The PDK used here is ASAP7 with modified .lib files: the timing, capacitance and power values were changed, while the .lef, .gds and wire RC files are unchanged. All results below are for the modified .lib, and differ from what the original PDK gives.

==> src/rtl/iq_split.sv <==
// iq_split: pairs serial bits into I/Q symbols held 2*SAMPLE cycles; IQ_SPLIT_UNDERRUN_CNT_EN adds underrun_cnt
module iq_split #(
    parameter int SAMPLE = 100
) (
    input  logic        clk,
    input  logic        rst,
    input  logic        ser_i,
    input  logic        ser_valid,
    output logic        ser_ready,
    output logic        i_o,
    output logic        q_o,
    output logic        sym_start,
    output logic        sym_active
`ifdef IQ_SPLIT_UNDERRUN_CNT_EN
    ,
    output logic [15:0] underrun_cnt
`endif
);
    localparam logic [8:0] last_cnt = 9'(2 * SAMPLE - 1);
    typedef enum logic {IDLE, RUN} state_t;
    state_t     st;
    logic       half, pend, push, wp, rp, xfer, pop;
    logic [1:0] push_d, cnt, cnt_nxt;
    logic [1:0] mem [2];
    logic [8:0] sc;
    assign xfer    = ser_valid && ser_ready;
    assign pop     = cnt != 2'd0 && (st == IDLE || sc == last_cnt);
    assign cnt_nxt = cnt + {1'b0, push} - {1'b0, pop};
    always_ff @(posedge clk) begin
        if (rst) begin
            st         <= IDLE;
            half       <= 1'b0;
            pend       <= 1'b0;
            push       <= 1'b0;
            push_d     <= 2'b00;
            wp         <= 1'b0;
            rp         <= 1'b0;
            cnt        <= 2'd0;
            sc         <= 9'd0;
            ser_ready  <= 1'b0;
            i_o        <= 1'b0;
            q_o        <= 1'b0;
            sym_start  <= 1'b0;
            sym_active <= 1'b0;
`ifdef IQ_SPLIT_UNDERRUN_CNT_EN
            underrun_cnt <= 16'd0;
`endif
        end else begin
            // the completed pair enters the FIFO one cycle after its second bit
            push <= xfer && pend;
            if (xfer && pend) push_d <= {half, ser_i};
            if (xfer) begin
                half <= ser_i;
                pend <= !pend;
            end
            if (push) begin
                mem[wp] <= push_d;
                wp      <= !wp;
            end
            if (pop) rp <= !rp;
            cnt       <= cnt_nxt;
            ser_ready <= cnt_nxt < 2'd2;
            sym_start <= pop;
            if (pop) begin
                {i_o, q_o} <= mem[rp];
                sc         <= 9'd0;
                st         <= RUN;
                sym_active <= 1'b1;
            end else if (st == RUN) begin
                if (sc == last_cnt) begin
                    st         <= IDLE;
                    {i_o, q_o} <= 2'b00;
                    sym_active <= 1'b0;
                    sc         <= 9'd0;
`ifdef IQ_SPLIT_UNDERRUN_CNT_EN
                    if (underrun_cnt != 16'hFFFF) underrun_cnt <= underrun_cnt + 16'd1;
`endif
                end else begin
                    sc <= sc + 9'd1;
                end
            end
        end
    end
endmodule

==> config.mk <==
export PLATFORM = asap7
export DESIGN_NAME = iq_split
export DESIGN_NICKNAME = d
export VERILOG_FILES = /design/src/rtl/iq_split.sv
export SDC_FILE = /design/constraint.sdc
export NUM_CORES = 1
export LEC_CHECK = 0
export BC_NLDM_LIB_FILES = /design/modified/asap7sc7p5t_AO_RVT_FF_nldm_211120.lib /design/modified/asap7sc7p5t_INVBUF_RVT_FF_nldm_220122.lib /design/modified/asap7sc7p5t_OA_RVT_FF_nldm_211120.lib /design/modified/asap7sc7p5t_SIMPLE_RVT_FF_nldm_211120.lib /design/modified/asap7sc7p5t_SEQ_RVT_FF_nldm_220123.lib
export BUFFER_PORTS_ARGS = -buffer_cell BUFx2_ASAP7_75t_R
export CAP_MARGIN = 20
export CELL_PAD_IN_SITES_DETAIL_PLACEMENT = 1
export CELL_PAD_IN_SITES_GLOBAL_PLACEMENT = 1
export CORE_MARGIN = 1.5
export CORE_UTILIZATION = 35
export CORNER = BC
export CTS_CLUSTER_SIZE = 28
export DETAILED_ROUTE_END_ITERATION = 6
export HOLD_SLACK_MARGIN = 2.0
export PLACE_DENSITY = 0.62
export SLEW_MARGIN = 15
export SYNTH_ARGS = -nofsm -noshare
export SYNTH_HDL_FRONTEND = slang
export SYNTH_SLANG_ARGS = --single-unit
==> constraint.sdc <==
# times in ps, capacitances in fF
create_clock -name clk -period 274 [get_ports clk]
set_clock_uncertainty 5 [all_clocks]
set_input_delay 41.1 -clock clk [delete_from_list [all_inputs] [get_ports clk]]
set_output_delay 41.1 -clock clk [all_outputs]
set_load 2 [all_outputs]
==> asap7_excerpts/config.mk <==
# Excerpt of asap7/config.mk
# A value set with ?= is a default, which the design's own settings replace.
export DONT_USE_CELLS          = *x1p*_ASAP7* *xp*_ASAP7*
export DONT_USE_CELLS          += SDF* ICG*
export IO_PLACER_H             ?= M4
export IO_PLACER_V             ?= M5
export PLACE_DENSITY ?= 0.60
export MIN_ROUTING_LAYER       ?= M2
export MIN_CLK_ROUTING_LAYER   ?= M4
export MAX_ROUTING_LAYER       ?= M7
==> asap7_excerpts/tech.lef <==
# Excerpt of asap7/lef/asap7_tech_1x_201209.lef
LAYER M1
  TYPE ROUTING ;
  DIRECTION VERTICAL ;
  PITCH 0.036 ;
  WIDTH 0.018 ;
END M1
LAYER M2
  TYPE ROUTING ;
  DIRECTION HORIZONTAL ;
  WIDTH 0.018 ;
  PITCH 0.045 0.036 ;
END M2
LAYER M3
  TYPE ROUTING ;
  DIRECTION VERTICAL ;
  PITCH 0.036 ;
  WIDTH 0.018 ;
END M3
LAYER M4
  TYPE ROUTING ;
  DIRECTION HORIZONTAL ;
  PITCH 0.048 ;
  WIDTH 0.024 ;
END M4
LAYER M5
  TYPE ROUTING ;
  DIRECTION VERTICAL ;
  PITCH 0.048 ;
  WIDTH 0.024 ;
END M5
LAYER M6
  TYPE ROUTING ;
  DIRECTION HORIZONTAL ;
  PITCH 0.064 ;
  WIDTH 0.032 ;
END M6
LAYER M7
  TYPE ROUTING ;
  DIRECTION VERTICAL ;
  PITCH 0.064 ;
  WIDTH 0.032 ;
  TYPE ROUTING ;
  DIRECTION VERTICAL ;
END M7
# Excerpt of asap7/lef/asap7sc7p5t_28_R_1x_220121a.lef
SITE asap7sc7p5t
  CLASS CORE ;
  SIZE 0.054 BY 0.270 ;
END asap7sc7p5t
==> asap7_excerpts/setRC.tcl <==
# Excerpt of asap7/setRC.tcl
# kohm/um and fF/um, for estimates until the routed wires are extracted.
set_layer_rc -layer M2 -resistance 4.62311E-02 -capacitance 1.84542E-01
set_layer_rc -layer M3 -resistance 3.63251E-02 -capacitance 1.53955E-01
set_layer_rc -layer M4 -resistance 2.03083E-02 -capacitance 1.89434E-01
set_layer_rc -layer M5 -resistance 1.93005E-02 -capacitance 1.71593E-01
set_layer_rc -layer M6 -resistance 1.18619E-02 -capacitance 1.76146E-01
set_layer_rc -layer M7 -resistance 1.25311E-02 -capacitance 1.47030E-01
set_wire_rc -signal -resistance 3.23151E-02 -capacitance 1.73323E-01
set_wire_rc -clock -resistance 5.13971E-02 -capacitance 1.44549E-01
==> asap7_excerpts/modified/cells.lib <==
/* modified .lib: these are not the original PDK's values */
/* An excerpt, not the whole library; the values are the modified ones that the flow read. It holds,
   for a selection of cell families, the type with the most instances after synthesis of run 1. Some
   cells of the worst setup path after layout of run 1 are included. Delay tables are given for some
   arcs of that path, cut to the rows and columns near its slews and loads. Where several tables fit
   an arc's edges, the slowest sets its delay; tables that set no delay on this path are left out.
   Further tables are examples, with their first few index points only. Units and nominal
   conditions, the same in each file, are given once. Other cells, attributes and tables are
   omitted. */
/* /design/modified/asap7sc7p5t_AO_RVT_FF_nldm_211120.lib (modified) */
library (asap7sc7p5t_AO_RVT_FF_nldm_211120) {
  delay_model : table_lookup;
  capacitive_load_unit (1,ff);
  leakage_power_unit : "1pW";
  time_unit : "1ps";
  voltage_unit : "1V";
  nom_voltage : 0.77;
  lu_table_template (delay_template_7x7_x1) {
    variable_1 : input_net_transition;
    variable_2 : total_output_net_capacitance;
  }
  cell (AO21x1_ASAP7_75t_R) {
    area : 0.08748;
    leakage_power () {
      value : 151.728;
    }
    pin (Y) {
      direction : output;
      function : "(A1 * A2) + (B)";
      max_capacitance : 46.08;
      timing () {
        related_pin : "A1";
        timing_sense : positive_unate;
        timing_type : combinational;
        cell_rise (delay_template_7x7_x1) {
          index_1 ("5, 10");
          index_2 ("0.72, 1.44, 2.88");
          values ( \
            "9.22912, 10.9317, 13.9813", \
            "9.88627, 11.5916, 14.6372" \
          );
        }
      }
    }
    pin (A1) {
      direction : input;
      capacitance : 0.837011;
      rise_capacitance : 0.837011;
      fall_capacitance : 0.825656;
    }
    pin (A2) {
      direction : input;
      capacitance : 0.856134;
      rise_capacitance : 0.856134;
      fall_capacitance : 0.855901;
    }
    pin (B) {
      direction : input;
      capacitance : 0.856525;
      rise_capacitance : 0.846204;
      fall_capacitance : 0.856525;
    }
  }
}
/* /design/modified/asap7sc7p5t_INVBUF_RVT_FF_nldm_220122.lib (modified) */
library (asap7sc7p5t_INVBUF_RVT_FF_nldm_211120) {
  lu_table_template (delay_template_7x7_x1) {
    variable_1 : input_net_transition;
    variable_2 : total_output_net_capacitance;
  }
  cell (BUFx2_ASAP7_75t_R) {
    area : 0.0729;
    leakage_power () {
      value : 149.603;
    }
    pin (Y) {
      direction : output;
      function : "A";
      max_capacitance : 92.16;
      timing () {
        related_pin : "A";
        timing_sense : positive_unate;
        timing_type : combinational;
        cell_rise (delay_template_7x7_x1) {
          index_1 ("5, 10");
          index_2 ("1.44, 2.88, 5.76");
          values ( \
            "9.23976, 10.905, 13.8578", \
            "10.35, 12.011, 14.9656" \
          );
        }
      }
    }
    pin (A) {
      direction : input;
      capacitance : 0.709762;
      rise_capacitance : 0.709762;
      fall_capacitance : 0.709348;
    }
  }
  cell (INVx1_ASAP7_75t_R) {
    area : 0.04374;
    leakage_power () {
      value : 32.6162;
    }
    pin (Y) {
      direction : output;
      function : "!A";
      max_capacitance : 46.08;
      timing () {
        related_pin : "A";
        timing_sense : negative_unate;
        timing_type : combinational;
        cell_rise (delay_template_7x7_x1) {
          index_1 ("5, 10");
          index_2 ("0.72, 1.44, 2.88");
          values ( \
            "6.74396, 9.30826, 14.3296", \
            "8.66312, 11.4919, 16.4905" \
          );
        }
      }
    }
    pin (A) {
      direction : input;
      capacitance : 0.799948;
      rise_capacitance : 0.799903;
      fall_capacitance : 0.799948;
    }
  }
}
/* /design/modified/asap7sc7p5t_OA_RVT_FF_nldm_211120.lib (modified) */
library (asap7sc7p5t_OA_RVT_FF_nldm_211120) {
  lu_table_template (delay_template_7x7_x1) {
    variable_1 : input_net_transition;
    variable_2 : total_output_net_capacitance;
  }
  cell (OA21x2_ASAP7_75t_R) {
    area : 0.10206;
    leakage_power () {
      value : 125.497;
    }
    pin (Y) {
      direction : output;
      function : "(A1 * B) + (A2 * B)";
      max_capacitance : 92.16;
      timing () {
        related_pin : "A2";
        timing_sense : positive_unate;
        timing_type : combinational;
        cell_rise (delay_template_7x7_x1) {
          index_1 ("10, 20, 40");
          index_2 ("2.88, 5.76, 11.52");
          values ( \
            "14.7313, 18.0932, 24.2148", \
            "16.8254, 20.1889, 26.3072", \
            "19.7483, 23.1644, 29.3829" \
          );
        }
      }
    }
    pin (A1) {
      direction : input;
      capacitance : 0.717294;
      rise_capacitance : 0.707739;
      fall_capacitance : 0.717294;
    }
    pin (A2) {
      direction : input;
      capacitance : 0.752248;
      rise_capacitance : 0.752248;
      fall_capacitance : 0.752168;
    }
    pin (B) {
      direction : input;
      capacitance : 0.738132;
      rise_capacitance : 0.738132;
      fall_capacitance : 0.729932;
    }
  }
}
/* /design/modified/asap7sc7p5t_SIMPLE_RVT_FF_nldm_211120.lib (modified) */
library (asap7sc7p5t_SIMPLE_RVT_FF_nldm_250407) {
  lu_table_template (delay_template_7x7) {
    variable_1 : input_net_transition;
    variable_2 : total_output_net_capacitance;
  }
  power_lut_template (power_template_7x7) {
    variable_1 : input_transition_time;
    variable_2 : total_output_net_capacitance;
  }
  cell (AND2x2_ASAP7_75t_R) {
    area : 0.08748;
    cell_leakage_power : 85.9061;
    leakage_power () {
      value : 85.9061;
    }
    pin (Y) {
      direction : output;
      function : "(A * B)";
      max_capacitance : 92.16;
      timing () {
        related_pin : "B";
        timing_sense : positive_unate;
        timing_type : combinational;
        cell_rise (delay_template_7x7) {
          index_1 ("10, 20");
          index_2 ("1.44, 2.88, 5.76");
          values ( \
            "19.6891, 22.7647, 28.0925", \
            "22.969, 26.043, 31.396" \
          );
        }
      }
      internal_power () {
        related_pin : "B";
        rise_power (power_template_7x7) {
          index_1 ("5, 10");
          index_2 ("1.44, 2.88, 5.76");
          values ( \
            "0.421556, 0.435633, 0.449183", \
            "0.415182, 0.427487, 0.442407" \
          );
        }
      }
    }
    pin (A) {
      direction : input;
      capacitance : 0.769117;
      rise_capacitance : 0.769117;
      fall_capacitance : 0.753761;
    }
    pin (B) {
      direction : input;
      capacitance : 0.784735;
      rise_capacitance : 0.783549;
      fall_capacitance : 0.784735;
    }
  }
  cell (AND3x1_ASAP7_75t_R) {
    area : 0.08748;
    pin (Y) {
      direction : output;
      function : "(A * B * C)";
      max_capacitance : 46.08;
      timing () {
        related_pin : "A";
        timing_sense : positive_unate;
        timing_type : combinational;
        cell_rise (delay_template_7x7) {
          index_1 ("40, 80, 160");
          index_2 ("1.44, 2.88, 5.76");
          values ( \
            "31.8459, 37.4694, 47.511", \
            "37.8257, 43.3898, 53.4003", \
            "46.353, 52.028, 62.024" \
          );
        }
      }
    }
    pin (A) {
      direction : input;
      capacitance : 0.888518;
      rise_capacitance : 0.887294;
      fall_capacitance : 0.888518;
    }
    pin (B) {
      direction : input;
      capacitance : 0.832928;
      rise_capacitance : 0.832928;
      fall_capacitance : 0.817735;
    }
    pin (C) {
      direction : input;
      capacitance : 0.877767;
      rise_capacitance : 0.877767;
      fall_capacitance : 0.86153;
    }
  }
  cell (AND5x2_ASAP7_75t_R) {
    area : 0.2916;
    pin (Y) {
      direction : output;
      function : "(A * B * C * D * E)";
      max_capacitance : 368.64;
      timing () {
        related_pin : "E";
        timing_sense : positive_unate;
        timing_type : combinational;
        cell_rise (delay_template_7x7) {
          index_1 ("10, 20, 40");
          index_2 ("5.76, 11.52");
          values ( \
            "45.1626, 56.3436", \
            "46.6786, 57.8592", \
            "48.8463, 60.0477" \
          );
        }
      }
    }
    pin (A) {
      direction : input;
      capacitance : 1.47782;
      rise_capacitance : 1.47326;
      fall_capacitance : 1.47782;
    }
    pin (B) {
      direction : input;
      capacitance : 1.4125;
      rise_capacitance : 1.4125;
      fall_capacitance : 1.37032;
    }
    pin (C) {
      direction : input;
      capacitance : 1.45573;
      rise_capacitance : 1.45573;
      fall_capacitance : 1.41319;
    }
    pin (D) {
      direction : input;
      capacitance : 1.41044;
      rise_capacitance : 1.41044;
      fall_capacitance : 1.36306;
    }
    pin (E) {
      direction : input;
      capacitance : 1.3945;
      rise_capacitance : 1.3945;
      fall_capacitance : 1.34707;
    }
  }
  cell (NAND2x1_ASAP7_75t_R) {
    area : 0.08748;
    cell_leakage_power : 70.1019;
    leakage_power () {
      value : 70.1019;
    }
    pin (Y) {
      direction : output;
      function : "(!A) + (!B)";
      max_capacitance : 46.08;
      timing () {
        related_pin : "A";
        timing_sense : negative_unate;
        timing_type : combinational;
        cell_rise (delay_template_7x7) {
          index_1 ("5, 10, 20");
          index_2 ("0.72, 1.44, 2.88");
          values ( \
            "8.29779, 10.4402, 14.6048", \
            "10.0516, 12.2068, 16.3997", \
            "13.1549, 15.7193, 20.0775" \
          );
        }
      }
      internal_power () {
        related_pin : "B";
        rise_power (power_template_7x7) {
          index_1 ("5, 10");
          index_2 ("0.72, 1.44, 2.88");
          values ( \
            "0.297841, 0.325636, 0.351069", \
            "0.271648, 0.295764, 0.323814" \
          );
        }
      }
    }
    pin (A) {
      direction : input;
      capacitance : 1.35951;
      rise_capacitance : 1.35951;
      fall_capacitance : 1.31709;
    }
    pin (B) {
      direction : input;
      capacitance : 1.36149;
      rise_capacitance : 1.35946;
      fall_capacitance : 1.36149;
    }
  }
  cell (NOR2x1_ASAP7_75t_R) {
    area : 0.08748;
    cell_leakage_power : 63.3046;
    leakage_power () {
      value : 63.3046;
    }
    pin (Y) {
      direction : output;
      function : "(!A * !B)";
      max_capacitance : 46.08;
      timing () {
        related_pin : "A";
        timing_sense : negative_unate;
        timing_type : combinational;
        cell_rise (delay_template_7x7) {
          index_1 ("5, 10");
          index_2 ("0.72, 1.44");
          values ( \
            "5.21697, 6.66946", \
            "6.15405, 7.6529" \
          );
        }
      }
    }
    pin (A) {
      direction : input;
      capacitance : 1.1766;
      rise_capacitance : 1.13697;
      fall_capacitance : 1.1766;
    }
    pin (B) {
      direction : input;
      capacitance : 1.19253;
      rise_capacitance : 1.19253;
      fall_capacitance : 1.19041;
    }
  }
  cell (OR3x1_ASAP7_75t_R) {
    area : 0.08748;
    cell_leakage_power : 139.061;
    leakage_power () {
      value : 139.061;
    }
    pin (Y) {
      direction : output;
      function : "(A) + (B) + (C)";
      max_capacitance : 46.08;
      timing () {
        related_pin : "A";
        timing_sense : positive_unate;
        timing_type : combinational;
        cell_rise (delay_template_7x7) {
          index_1 ("5, 10");
          index_2 ("0.72, 1.44");
          values ( \
            "7.08973, 8.56693", \
            "8.08846, 9.56753" \
          );
        }
      }
    }
    pin (A) {
      direction : input;
      capacitance : 0.62101;
      rise_capacitance : 0.62101;
      fall_capacitance : 0.619844;
    }
    pin (B) {
      direction : input;
      capacitance : 0.582528;
      rise_capacitance : 0.571387;
      fall_capacitance : 0.582528;
    }
    pin (C) {
      direction : input;
      capacitance : 0.613955;
      rise_capacitance : 0.601505;
      fall_capacitance : 0.613955;
    }
  }
  cell (XNOR2x1_ASAP7_75t_R) {
    area : 0.17496;
    pin (Y) {
      direction : output;
      function : "(A * B) + (!A * !B)";
      max_capacitance : 46.08;
      timing () {
        related_pin : "B";
        timing_sense : positive_unate;
        timing_type : combinational;
        when : "A";
        cell_rise (delay_template_7x7) {
          index_1 ("10, 20");
          index_2 ("1.44, 2.88");
          values ( \
            "13.3513, 15.3182", \
            "14.7411, 16.7236" \
          );
        }
      }
    }
    pin (A) {
      direction : input;
      capacitance : 1.88297;
      rise_capacitance : 1.83297;
      fall_capacitance : 1.88297;
    }
    pin (B) {
      direction : input;
      capacitance : 1.90315;
      rise_capacitance : 1.88714;
      fall_capacitance : 1.90315;
    }
  }
  cell (XOR2x2_ASAP7_75t_R) {
    area : 0.16038;
    cell_leakage_power : 216.076;
    leakage_power () {
      value : 216.076;
    }
    pin (Y) {
      direction : output;
      function : "(A * !B) + (!A * B)";
      max_capacitance : 92.16;
    }
    pin (A) {
      direction : input;
      capacitance : 1.11533;
      rise_capacitance : 1.02897;
      fall_capacitance : 1.11533;
    }
    pin (B) {
      direction : input;
      capacitance : 1.21155;
      rise_capacitance : 1.21155;
      fall_capacitance : 1.20422;
    }
  }
}
/* /design/modified/asap7sc7p5t_SEQ_RVT_FF_nldm_220123.lib (modified) */
library (asap7sc7p5t_SEQ_RVT_FF_nldm_220123) {
  lu_table_template (delay_template_7x7) {
    variable_1 : input_net_transition;
    variable_2 : total_output_net_capacitance;
  }
  power_lut_template (passive_power_template_7x1) {
    variable_1 : input_transition_time;
  }
  cell (DFFHQNx1_ASAP7_75t_R) {
    area : 0.2916;
    leakage_power () {
      value : 188.373;
    }
    pin (QN) {
      direction : output;
      function : "IQN";
      max_capacitance : 46.08;
      timing () {
        related_pin : "CLK";
        timing_sense : non_unate;
        timing_type : rising_edge;
        cell_rise (delay_template_7x7) {
          index_1 ("5, 10, 20, 40");
          index_2 ("2.88, 5.76");
          values ( \
            "52.3155, 63.5289", \
            "54.2088, 65.4474", \
            "57.405, 68.6202", \
            "61.9683, 73.1822" \
          );
        }
      }
    }
    pin (CLK) {
      direction : input;
      capacitance : 0.615972;
      rise_capacitance : 0.61059;
      fall_capacitance : 0.615972;
      internal_power () {
        when : "(!D * !QN)";
        fall_power (passive_power_template_7x1) {
          index_1 ("5, 10, 20");
          values ( \
            "0.759136, 0.753008, 0.747554" \
          );
        }
      }
    }
    pin (D) {
      direction : input;
      capacitance : 0.733193;
      rise_capacitance : 0.733193;
      fall_capacitance : 0.730722;
    }
    ff (IQN,IQNN) {
      clocked_on : "CLK";
      next_state : "!D";
    }
  }
}
Results with the modified .lib:
---- Yosys cells after proc, flatten, opt, wreduce, memory -nomap -nowiden ----
Memory sizes are Yosys's and may differ from the RTL's. A register that Yosys moved wholly into a read port is not among the register bits.
Index checks and enable logic that the tools add are counted.
storage, ports and cells
  output and inout bits ................... 5
  bits of input ports ..................... 4
  memories kept ........................... 1
  logic and storage cells ................. 47
  flip-flop bits (word level) ............. 24
  RAM bits ................................ 4
memory list
  memory  depth  width  rd ports  clocked after Yosys merged registers in  wr ports  RTL line  RTL
  mem     2      2      1         1                                        1         24        logic [1:0] mem [2];
operators by class
  multiplexer cells ....................... 14
  equal/unequal tests ..................... 1
  magnitude comparators ................... 1
  bitwise gates (word level) .............. 1
  add/subtract/negate cells ............... 3
  reductions and logical operators ........ 12
operator list
  kind                                                              count
  1-bit 2-to-1 mux                                                  13
  9-bit by 1-bit adder with 9-bit output (second input constant)    1
  9-bit by 8-bit == test with 1-bit output (second input constant)  1
  9-bit 2-to-1 mux                                                  1
  2-bit nonzero test                                                3
  1-bit logical AND                                                 3
  1-bit zero test                                                   3
  2-bit by 1-bit adder with 2-bit output                            1
  2-bit < comparator (second input constant)                        1
  2-bit AND reduction                                               1
  2-bit OR reduction                                                1
  2-bit by 1-bit subtractor with 2-bit output                       1
  1-bit logical OR                                                  1
  1-bit inverter                                                    1

---- Longest topological paths before layout ----
Gate-level depths: netlist of run 1.
  depth in word-level cells ............... 5
  mapped depth ............................ 6
  depth with buffers taken out ............ 5

---- Worst setup path before layout of run 1 ----
Ideal clock, no wire load.
  path type ............................... reg-to-reg
  start ................................... reg sc[4]
  end ..................................... reg with a tool-made name
  library setup time ...................... 18.7 ps
  cell stages (with the launch flop) ...... 6
  slack ................................... 67.3 ps
  arrival ................................. 182.9 ps
  cells stage by stage .................... DFFHQNx1 AND3x1 AND5x2 OA21x2 XNOR2x1 AND2x2
RTL lines
  element                   RTL line  RTL
  start: declaration        25        logic [8:0] sc;
  start signal: assignment  79        sc <= sc + 9'd1;

---- The excerpt's cells in the synthesized netlist of run 1 ----
instances and area
  cell                           count  total area (µm²)
  DFFHQNx1                       29     8.456
  NAND2x1                        18     1.575
  INVx1                          16     0.700
  AND2x2                         10     0.875
  AND3x1                         9      0.787
  AO21x1                         9      0.787
  NOR2x1                         7      0.612
  OA21x2                         6      0.612
  OR3x1                          5      0.437
  BUFx2                          5      0.364
  XOR2x2                         4      0.642
  AND5x2                         1      0.292
  XNOR2x1                        1      0.175
  types not in the excerpt (10)  20     2.333
  total                          140    18.648

---- Slew, load and delay along the final worst setup path of run 1 ----
Extracted parasitics: loads include the wires, and delays are computed at the effective capacitance, not at the whole load.
start of the path
  path type ............................... reg-to-reg
  clock arrival at the launching flip-flop .. 27.7 ps
arc by arc
  cell      pins       transitions   input wire delay (ps)  input slew (ps)  fanout  output load (fF)  arc delay (ps)  arrival at the output (ps)
  DFFHQNx1  CLK to QN  rise to rise  0.0                    18.1             5       4.56              63.1            90.8
  AND3x1    A to Y     rise to rise  0.5                    45.2             1       1.48              32.7            124.1
  AND5x2    E to Y     rise to rise  0.1                    17.5             4       3.17              41.2            165.4
  OA21x2    A2 to Y    rise to rise  0.1                    21.6             5       6.76              21.1            186.6
  XNOR2x1   B to Y     rise to rise  0.9                    19.8             2       1.79              15.2            202.7
  AND2x2    B to Y     rise to rise  0.1                    15.8             1       0.81              20.3            223.1
end of the path
  arrival ................................. 223.1 ps
  required time ........................... 287.6 ps
  slack ................................... 64.5 ps

Results with the modified .lib:
==> results of run 1 <==
==> state kept, by name, summed over array words and instances, names as in the netlist, named ones only <==
| register | flops |
|---|---|
| push | 1 |
| sym_start | 1 |
| push_d | 2 |
| sym_active | 1 |
| q_o | 1 |
| mem | 4 |
| cnt | 2 |
| st | 1 |
| half | 1 |
| sc | 9 |
| ser_ready | 1 |
| pend | 1 |
| i_o | 1 |
| rp | 1 |
| wp | 1 |
==> cells in the mapped netlist, types with 4 or more instances <==
cell type,n,area share
BUFx2,5,0.020
INVx1,16,0.038
NOR2x1,7,0.033
XOR2x2,4,0.034
OA211x2,4,0.025
AND2x2,10,0.047
DFFHQNx1,29,0.45
OR3x1,5,0.023
AO21x1,9,0.042
AND3x1,9,0.042
OA21x2,6,0.033
NAND2x1,18,0.084
==> worst paths after layout <==
kind,start,end,slack [ps]
setup / recovery,sc[4],flip-flop,64
setup reg to reg,sc[4],flip-flop,64
hold / removal,rst,st,16
hold reg to reg,q_o,q_o,47
==> per-layer routing <==
| layer | track usage | vias to the layer above | wire length, um |
|---|---|---|---|
| M4 | 0.0164 | 12 | 18 |
| M3 | 0.0723 | 39 | 148 |
| M5 | 0.0150 | 0 | 10 |
| M6 | 0 | 0 | 0 |
| M7 | 0 | - | 0 |
| M1 | - | 484 | - |
| M2 | 0.0784 | 631 | 131 |
==> logic make-up (layout without fill, tap and decap cells) <==
| kind of cell | after synthesis | count (layout) | synth area share |
|---|---|---|---|
| buffers and inverters | 21 | 33 | 0.0571 |
| xor gates and xnor gates | 5 | 5 | 0.0438 |
| and+or+nand+nor | 59 | 59 | 0.297 |
| AOI/OAI and AO/OA | 26 | 26 | 0.149 |
| DFF | 29 | 29 | 0.453 |
==> power breakdown <==
| group | internal, mW | switching (mW) |
|---|---|---|
| sequential | 0.174 | 0.00366 |
| combinational | 0.0134 | 0.0151 |
| clock | 0.0778 | 0.0695 |
==> final cells by class <==
cell class	instances	share of cell area
Timing Repair Buffer	9	0.0314
Inverter	16	0.0327
Sequential cell	29	0.395
Clock inverter	1	0.00409
Clock buffer	7	0.0389
Multi-Input combinational cell	90	0.427
Tap cell	52	0.0709
==> critical path: cells and delay by family, from the launching register on <==
kind	cells	cell delay, ps
compound gates	1	21
flops	1	63
xor+xnor	1	15
simple gates	3	94
==> metrics by stage <==
| stage | hold WS (ps) | cell area, um^2 | util | std cells | power, mW |
|---|---|---|---|---|---|
| after floorplan | 40.7 | 18.6 | - | 140 | 0.208 |
| after global placement | 46.9 | 20.5 | 0.403 | 196 | 0.212 |
| after detailed placement | 47.7 | 20.5 | 0.403 | 196 | 0.212 |
| after CTS | 13.9 | 21.4 | 0.421 | 204 | 0.356 |
| after global routing | 13.6 | 21.4 | 0.421 | 204 | 0.362 |
| final | 15.5 | 21.4 | 0.421 | 204 | 0.353 |
==> results by group, run 1 <==
Yosys
  – Count of cell types in the netlist: 23
  – Synthesis Warnings: 1
  – Fraction of registers with async set or reset after synthesis: 0
  – Synth Area per Inst: 0.133 um^2
  – Yosys reg bits: 29
  – Syn_nets: 144
  – Sequential area share after synthesis: 0.453
  – Mapped Cells: 140
  – Post-Syn Area: 18.6 um^2
  – Predominant post-synthesis flop cell: DFFHQNx1

Setup path
  – Worst path max stage delay: 63 ps
  – Worst setup path class: flip-flop to flip-flop
  – Crit end category: flip-flop
  – Worst EP arrival: 223 ps
  – Worst Path Required: 288 ps
  – R2R cell count: 5
  – Critical path fanouts, max: 5
  – Worst path cell trace: AND3x1, AND5x2, OA21x2, XNOR2x1, AND2x2
  – Slowest stage cell on the critical path: DFFHQNx1
  – Startpoint Class: flip-flop

STA
  – Final Hold Vio Count: 0
  – Crit share post-route: 0.765
  – # setup viols final: 0
  – Rel. slew slack: 0.702
  – Worst Setup Slack, final: 64.5 ps
  – Least-Margin Pin Slew: 95.4 ps
  – Sum Neg Setup Slack: 0 ps
  – Period minus WS final: 210 ps
  – RSZ-0062 raised after global routing: no
  – Peak Freq: 4770 MHz
  – Slew Viols, Final: 0

Global routing
  – Pin count of the biggest net entering global routing: 14
  – GRT Util Overall: 0.0373
  – First-pass GRT wire length: 515 um
  – Vias in the first global route: 1190
  – GRT overflow: 0

Final layout
  – Share of cells above drive strength 1: 0.309
  – Multi-input logic area: 9.13 um^2
  – # nets final: 155
  – Filler cells: 326
  – Sequential Area: 8.46 um^2
  – Most frequent cells in the layout: DFFHQNx1, NAND2x1, INVx1
  – Synthesis-to-layout area growth: 14.7%
  – Ant diodes: 0
  – Commonest non-fill, non-tap cell in the layout: DFFHQNx1

Power
  – Worst vdd ir: 2.82 mV
  – Pwr Density: 16500 mW/mm^2
  – Leakage dissipation: 16.4 nW

Clock network
  – Clock Tree Root: BUFx2
  – Hold buffers post-CTS: 0
  – H-tree depth: 2
  – Setup bufs post-CTS: 0
  – CTS tree: built
  – Clock Tree Buf Depth: 2
  – Worst-path clk slew: 18 ps
  – Post_cts resized: 0
  – CTS Buf Count: 5
  – Clock tree sinks: 29
  – Worst-Skew Late Latency: 28 ps

Drt
  – DRT Wirelength: 308 um
  – Via count: 1166
  – Avg Vias per Cell: 5.72
  – Routed WL per cell: 1.51 um
  – Drt initial violations: 35
  – Final ANT Viol Nets: 0
  – Drt pass-1 iters: 3
  – DRC viols: 0

Placed design
  – GPL Wtd Cong: 0.531
  – Number of buffers added on ports: 8
  – Final HPWL DP: 237 um
  – Place WS: 61.4 ps

Die
  – Die footprint: 106 um^2
  – Die X: 10.3 um
  – Io pins: 9
  – Initial Utilization: 0.367
  – FP Rows: 26
  – Die height: 10.3 um
  – Core Footprint: 50.8 um^2

Hold path
  – WHS Path Cells: 2
  – Worst Hold Class: input pin to flip-flop

Flow run
  – Max_cap viols: 0

Run status
  – Outcome: finished, final reports clean
Note: power is estimated with default switching activity, not from simulation.
==> inputs of run 2 (changes only) <==
--- a/config.mk
+++ b/config.mk
@@ -16,7 +16,7 @@
 export CTS_CLUSTER_SIZE = 28
 export DETAILED_ROUTE_END_ITERATION = 6
 export HOLD_SLACK_MARGIN = 2.0
-export PLACE_DENSITY = 0.62
+export PLACE_DENSITY = 0.65
 export SLEW_MARGIN = 15
 export SYNTH_ARGS = -nofsm -noshare
 export SYNTH_HDL_FRONTEND = slang
==> constraint.sdc (replaced) <==
# times in ps, capacitances in fF
create_clock -name clk -period 185 [get_ports clk]
set_clock_uncertainty 5 [all_clocks]
set_input_delay 27.75 -clock clk [delete_from_list [all_inputs] [get_ports clk]]
set_output_delay 27.75 -clock clk [all_outputs]
set_load 2 [all_outputs]
Results with the modified .lib:
==> run 2 against run 1 <==
Global-route usage is 0.37 points higher; combinational power is 58% higher; routed wire length is 6.8% higher; die area stayed put; register-to-register slack worse by 63 ps; via count is 6.2% higher; clock power is 46% higher; sequential power is 49% higher; first-iteration DRC count is 54% lower; core utilization is 3.5 points higher.
==> results by group, run 2 (synthesis results as in run 1) <==
Drt
  – Routed WL per cell: 1.48 um
  – Via count: 1238
  – Drt initial violations: 16
  – Avg Vias per Cell: 5.58
  – Routed M3 length: 157 um
  – Final ANT Viol Nets: 0
  – M4 wire length: 23 um
  – Drt pass-1 iters: 2
  – DRC viols: 0
  – DRT Wirelength: 329 um
  – M2 WL: 142 um

Placed design
  – Final HPWL DP: 260 um
  – Number of buffers added on ports: 8
  – GPL Wtd Cong: 0.501
  – Placed Cells: 212

Hold path
  – Worst Hold Class: input pin to flip-flop

Power
  – Pwr Density: 22500 mW/mm^2
  – Leakage dissipation: 21.2 nW
  – Total power: 522 uW
  – Worst vdd ir: 3.58 mV

Setup path
  – Largest delay contributor family on the critical path: simple AND/OR/NAND/NOR gates
  – Worst path cell trace: AND3x1, AND5x2, OA21x2, BUFx6f, NOR2x2, AND2x4
  – Worst Path Required: 204 ps
  – Worst EP arrival: 202 ps
  – Worst path max stage delay: 52 ps
  – Worst setup path class: flip-flop to flip-flop
  – Startpoint Class: flip-flop
  – Critical path fanouts, max: 6
  – Crit end category: flip-flop
  – Slowest stage cell on the critical path: DFFHQNx1
  – CP Buf/Inv Count: 1

STA
  – Rel. slew slack: 0.808
  – Slew Viols, Final: 0
  – # setup viols final: 0
  – Final Hold Vio Count: 0
  – Least-Margin Pin Slew: 61.6 ps
  – Period minus WS final: 184 ps
  – Crit share post-route: 0.992
  – RSZ-0062 raised after global routing: yes
  – Hold slack: 4.53 ps
  – Peak Freq: 5450 MHz

Clock network
  – Clock Tree Buf Depth: 2
  – CTS tree: built
  – Clock Tree Root: BUFx2
  – H-tree depth: 2
  – Clock tree sinks: 29
  – CTS Buf Count: 5
  – Worst-path clk slew: 17 ps
  – Worst-Skew Late Latency: 28 ps

Final layout
  – Top Registers: sc: 9 flops, mem: 4 flops
  – Largest Register: sc
  – Flip-flop count of the largest register after layout: 9
  – Most frequent cells in the layout: DFFHQNx1, NAND2x1, BUFx3
  – Post-Layout Cell Count: 222
  – # nets final: 173
  – Commonest non-fill, non-tap cell in the layout: DFFHQNx1
  – Share of cells above drive strength 1: 0.400
  – Ant diodes: 0
  – Final design utilization: 0.456
  – Synthesis-to-layout area growth: 24.2%

Global routing
  – First-pass GRT wire length: 556 um
  – GRT Util Overall: 0.0411
  – Pin count of the biggest net entering global routing: 11
  – GRT overflow: 0
  – Vias in the first global route: 1216

Die
  – Core Footprint: 50.8 um^2
  – Die footprint: 106 um^2
  – Io pins: 9
  – FP Rows: 26
  – Initial Utilization: 0.367
  – Die X: 10.3 um
  – Die height: 10.3 um

Flow run
  – Max_cap viols: 0

Run status
  – Outcome: finished, final reports clean
[run 2: per-stage QoR]
stage | TNS (ps) | setup WS (ps) | instance area [um^2]
2_1_floorplan | -38.6 | -12.5 | 18.7
3_3_place_gp | 0 | 1.21 | 22.0
3_5_place_dp | -3.69 | -1.34 | 22.0
4_1_cts | 0 | 0.113 | 22.9
5_1_grt | -4.74 | -2.67 | 23.2
6_report | 0 | 1.46 | 23.2
[run 2: final timing paths]
kind,start,depth (start not counted),endpoint,slack (ps)
worst min register to register,i_o,2,i_o,46
worst max register to register,sc[8],6,sc[0],1
worst min-delay path,ser_i,2,push_d[0],5
worst max-delay path,sc[8],6,sc[0],1
[run 2: cell type report]
class                   instances  area (um^2)
fillers                       337         27.6
multi-input cells              90         9.20
flip-flops and latches         29         8.47
repair buffers                 27         2.35
well taps                      52         1.52
clock buffers                   8        0.904
inverters                      16        0.714
[run 2: power by group]
part           total (mW)  switching (mW)  internal [mW]
combinational      0.0450          0.0235         0.0215
clock               0.214          0.0957          0.118
sequential          0.263         0.00510          0.258
total               0.522           0.124          0.397
[run 2: what timing repair did]
action                     4_1_cts  5_1_grt
gates resized for setup          0        2
hold buffers                     0        1
hold endpoints to repair         0        2
pin swaps                        1        2
setup endpoints to repair        1        6
setup buffers                    0        1
[run 2: worst reg2reg max path: stages, from the launching register on]
cell and delay, ps:
DFFHQNx1 52, AND3x1 30, AND5x2 34, OA21x2 18, BUFx6f 11, NOR2x2 10
AND2x4 21
[run 2: routing by layer]
metal / part of all wire / vias up / track usage
M7: 0 / - / 0
M4: 0.070 / 5 / 0.0246
M1: - / 520 / -
M2: 0.43 / 678 / 0.0850
M5: 0.015 / 0 / 0.0127
M3: 0.48 / 35 / 0.0783
M6: 0 / 0 / 0
==> inputs of run 3 (changes only) <==
--- a/config.mk
+++ b/config.mk
@@ -11,12 +11,11 @@
 export CELL_PAD_IN_SITES_DETAIL_PLACEMENT = 1
 export CELL_PAD_IN_SITES_GLOBAL_PLACEMENT = 1
 export CORE_MARGIN = 1.5
-export CORE_UTILIZATION = 35
+export CORE_UTILIZATION = 41
 export CORNER = BC
-export CTS_CLUSTER_SIZE = 28
 export DETAILED_ROUTE_END_ITERATION = 6
 export HOLD_SLACK_MARGIN = 2.0
-export PLACE_DENSITY = 0.65
+export PLACE_DENSITY = 0.73
 export SLEW_MARGIN = 15
 export SYNTH_ARGS = -nofsm -noshare
 export SYNTH_HDL_FRONTEND = slang
Results with the modified .lib:
==> run 3 against run 2 <==
Core utilization increased by 7.2 points; cell area fell by 1.1%; via count shrank 2.2%; combinational power decreased by 1%; routed wire length down 1.2%; sequential cell count stayed put; worst setup slack about the same; register-to-register slack about the same; fmax about the same.
==> results by group, run 3 (synthesis results as in run 1) <==
Run status
  – Outcome: finished, final reports clean

STA
  – Slew Viols, Final: 0
  – # setup viols final: 0
  – Period minus WS final: 184 ps
  – Sum Neg Setup Slack: 0 ps
  – RSZ-0062 raised after global routing: yes
  – Worst Setup Slack, final: 1.42 ps
  – Peak Freq: 5450 MHz
  – Crit share post-route: 0.992
  – Final Hold Vio Count: 0
  – Rel. slew slack: 0.805
  – Least-Margin Pin Slew: 62.4 ps

Final layout
  – Ant diodes: 0
  – Filler cells: 297
  – # nets final: 174
  – Synthesis-to-layout area growth: 22.8%
  – Sequential Area: 8.47 um^2
  – Top Registers: sc: 9 flops, mem: 4 flops
  – Commonest non-fill, non-tap cell in the layout: DFFHQNx1
  – Most frequent cells in the layout: DFFHQNx1, NAND2x1, BUFx3
  – Flip-flop count of the largest register after layout: 9
  – Largest Register: sc
  – Multi-input logic area: 9.20 um^2
  – Share of cells above drive strength 1: 0.404

Setup path
  – Crit end category: flip-flop
  – Worst Path Required: 206 ps
  – Crit path to: sc[0]
  – R2R cell count: 6
  – CP startpoint: sc[8]
  – Reg2Reg Setup Slack: 1 ps
  – Worst EP arrival: 205 ps
  – Critical path fanouts, max: 6
  – Worst r2r src: sc[8]
  – Startpoint Class: flip-flop
  – Worst setup path class: flip-flop to flip-flop
  – Critical R2R Capture: sc[0]

Power
  – Worst vdd ir: 5.02 mV
  – Leakage dissipation: 20.8 nW
  – Pwr Density: 20900 mW/mm^2

Placed design
  – GPL Wtd Cong: 0.554
  – Final HPWL DP: 259 um
  – Number of buffers added on ports: 8
  – Place WS: -1.45 ps

Global routing
  – Vias in the first global route: 1255
  – GRT Util Overall: 0.0445
  – First-pass GRT wire length: 550 um
  – GRT overflow: 0
  – Pin count of the biggest net entering global routing: 13

Flow run
  – Max_cap viols: 0

Die
  – Io pins: 9
  – Die X: 9.74 um
  – FP Rows: 24
  – Die height: 9.74 um
  – Die footprint: 94.9 um^2
  – Core Footprint: 43.4 um^2
  – Initial Utilization: 0.430

Clock network
  – Clock tree sinks: 29
  – Clock Tree Buf Depth: 2
  – Worst-path clk slew: 18 ps
  – Worst-Skew Late Latency: 28 ps
  – Clock Tree Root: BUFx2
  – CTS tree: built
  – H-tree depth: 2
  – CTS Buf Count: 5

Drt
  – DRT Wirelength: 325 um
  – M4 wire length: 19 um
  – Drt initial violations: 25
  – Routed WL per cell: 1.48 um
  – M2 WL: 137 um
  – Routed M3 length: 164 um
  – Drt pass-1 iters: 3
  – Avg Vias per Cell: 5.53
  – DRC viols: 0
  – Final ANT Viol Nets: 0
  – Via count: 1211

Hold path
  – Min-delay src: rst
  – Worst Hold Class: input pin to flip-flop
-- run 3: worst min-delay path by stage --
stage	endpoint	slack [ps]	cells past startpoint
2_1_floorplan	half	27	1
3_3_place_gp	ser_ready	34	2
3_5_place_dp	ser_ready	34	2
4_1_cts	push_d[0]	2	2
5_1_grt	ser_ready	8	3
6_report	ser_ready	9	3
-- run 3: timing repair --
item | in CTS | in global routing
endpoints found under the setup margin | 0 | 9
hold endpoints to repair | 2 | 2
resized for setup | 0 | 3
setup buffers | 0 | 1
hold buffers | 1 | 1
-- run 3: final cells by class --
type | count | share of cell area
Timing Repair Buffer | 28 | 0.106
Inverter | 16 | 0.0312
Clock buffer | 6 | 0.0236
Clock inverter | 2 | 0.00700
Tap cell | 48 | 0.0611
Sequential cell | 29 | 0.370
Multi-Input combinational cell | 90 | 0.402
-- run 3: where the power goes --
part / internal (mW) / switching (mW) / leakage, nW / total (mW)
clock network: 0.0694 / 0.102 / 0.750 / 0.172
logic: 0.0219 / 0.0225 / 14.1 / 0.0444
registers: 0.257 / 0.00513 / 5.95 / 0.263
total: 0.349 / 0.130 / 20.8 / 0.479
-- run 3: per-layer routing --
metal	global-route usage	vias up	part of all wire
M7	0	-	0
M6	0	0	0
M5	0.0117	0	0.012
M4	0.0260	7	0.058
M3	0.0900	16	0.50
M2	0.0880	667	0.42
M1	-	521	-
-- run 3: stage by stage --
| step | hold WS [ps] | utilization | total power, mW | std cells | cell area, um^2 |
|---|---|---|---|---|---|
| after detailed placement | 34.1 | 0.503 | 0.315 | 208 | 21.8 |
| after floorplan | 27.3 | - | 0.308 | 140 | 18.7 |
| after global routing | 7.60 | 0.528 | 0.491 | 219 | 22.9 |
| after CTS | 2.50 | 0.521 | 0.481 | 217 | 22.6 |
| after global placement | 33.8 | 0.503 | 0.314 | 208 | 21.8 |
| final | 8.55 | 0.528 | 0.479 | 219 | 22.9 |
-- run 3: worst max-delay path, cell delays in order, from the launching register on --
cell and delay, ps:
DFFHQNx1 53, AND3x1 30, AND5x2 35, OA21x2 18, BUFx6f 10, NOR2x2 9, AND2x4 21
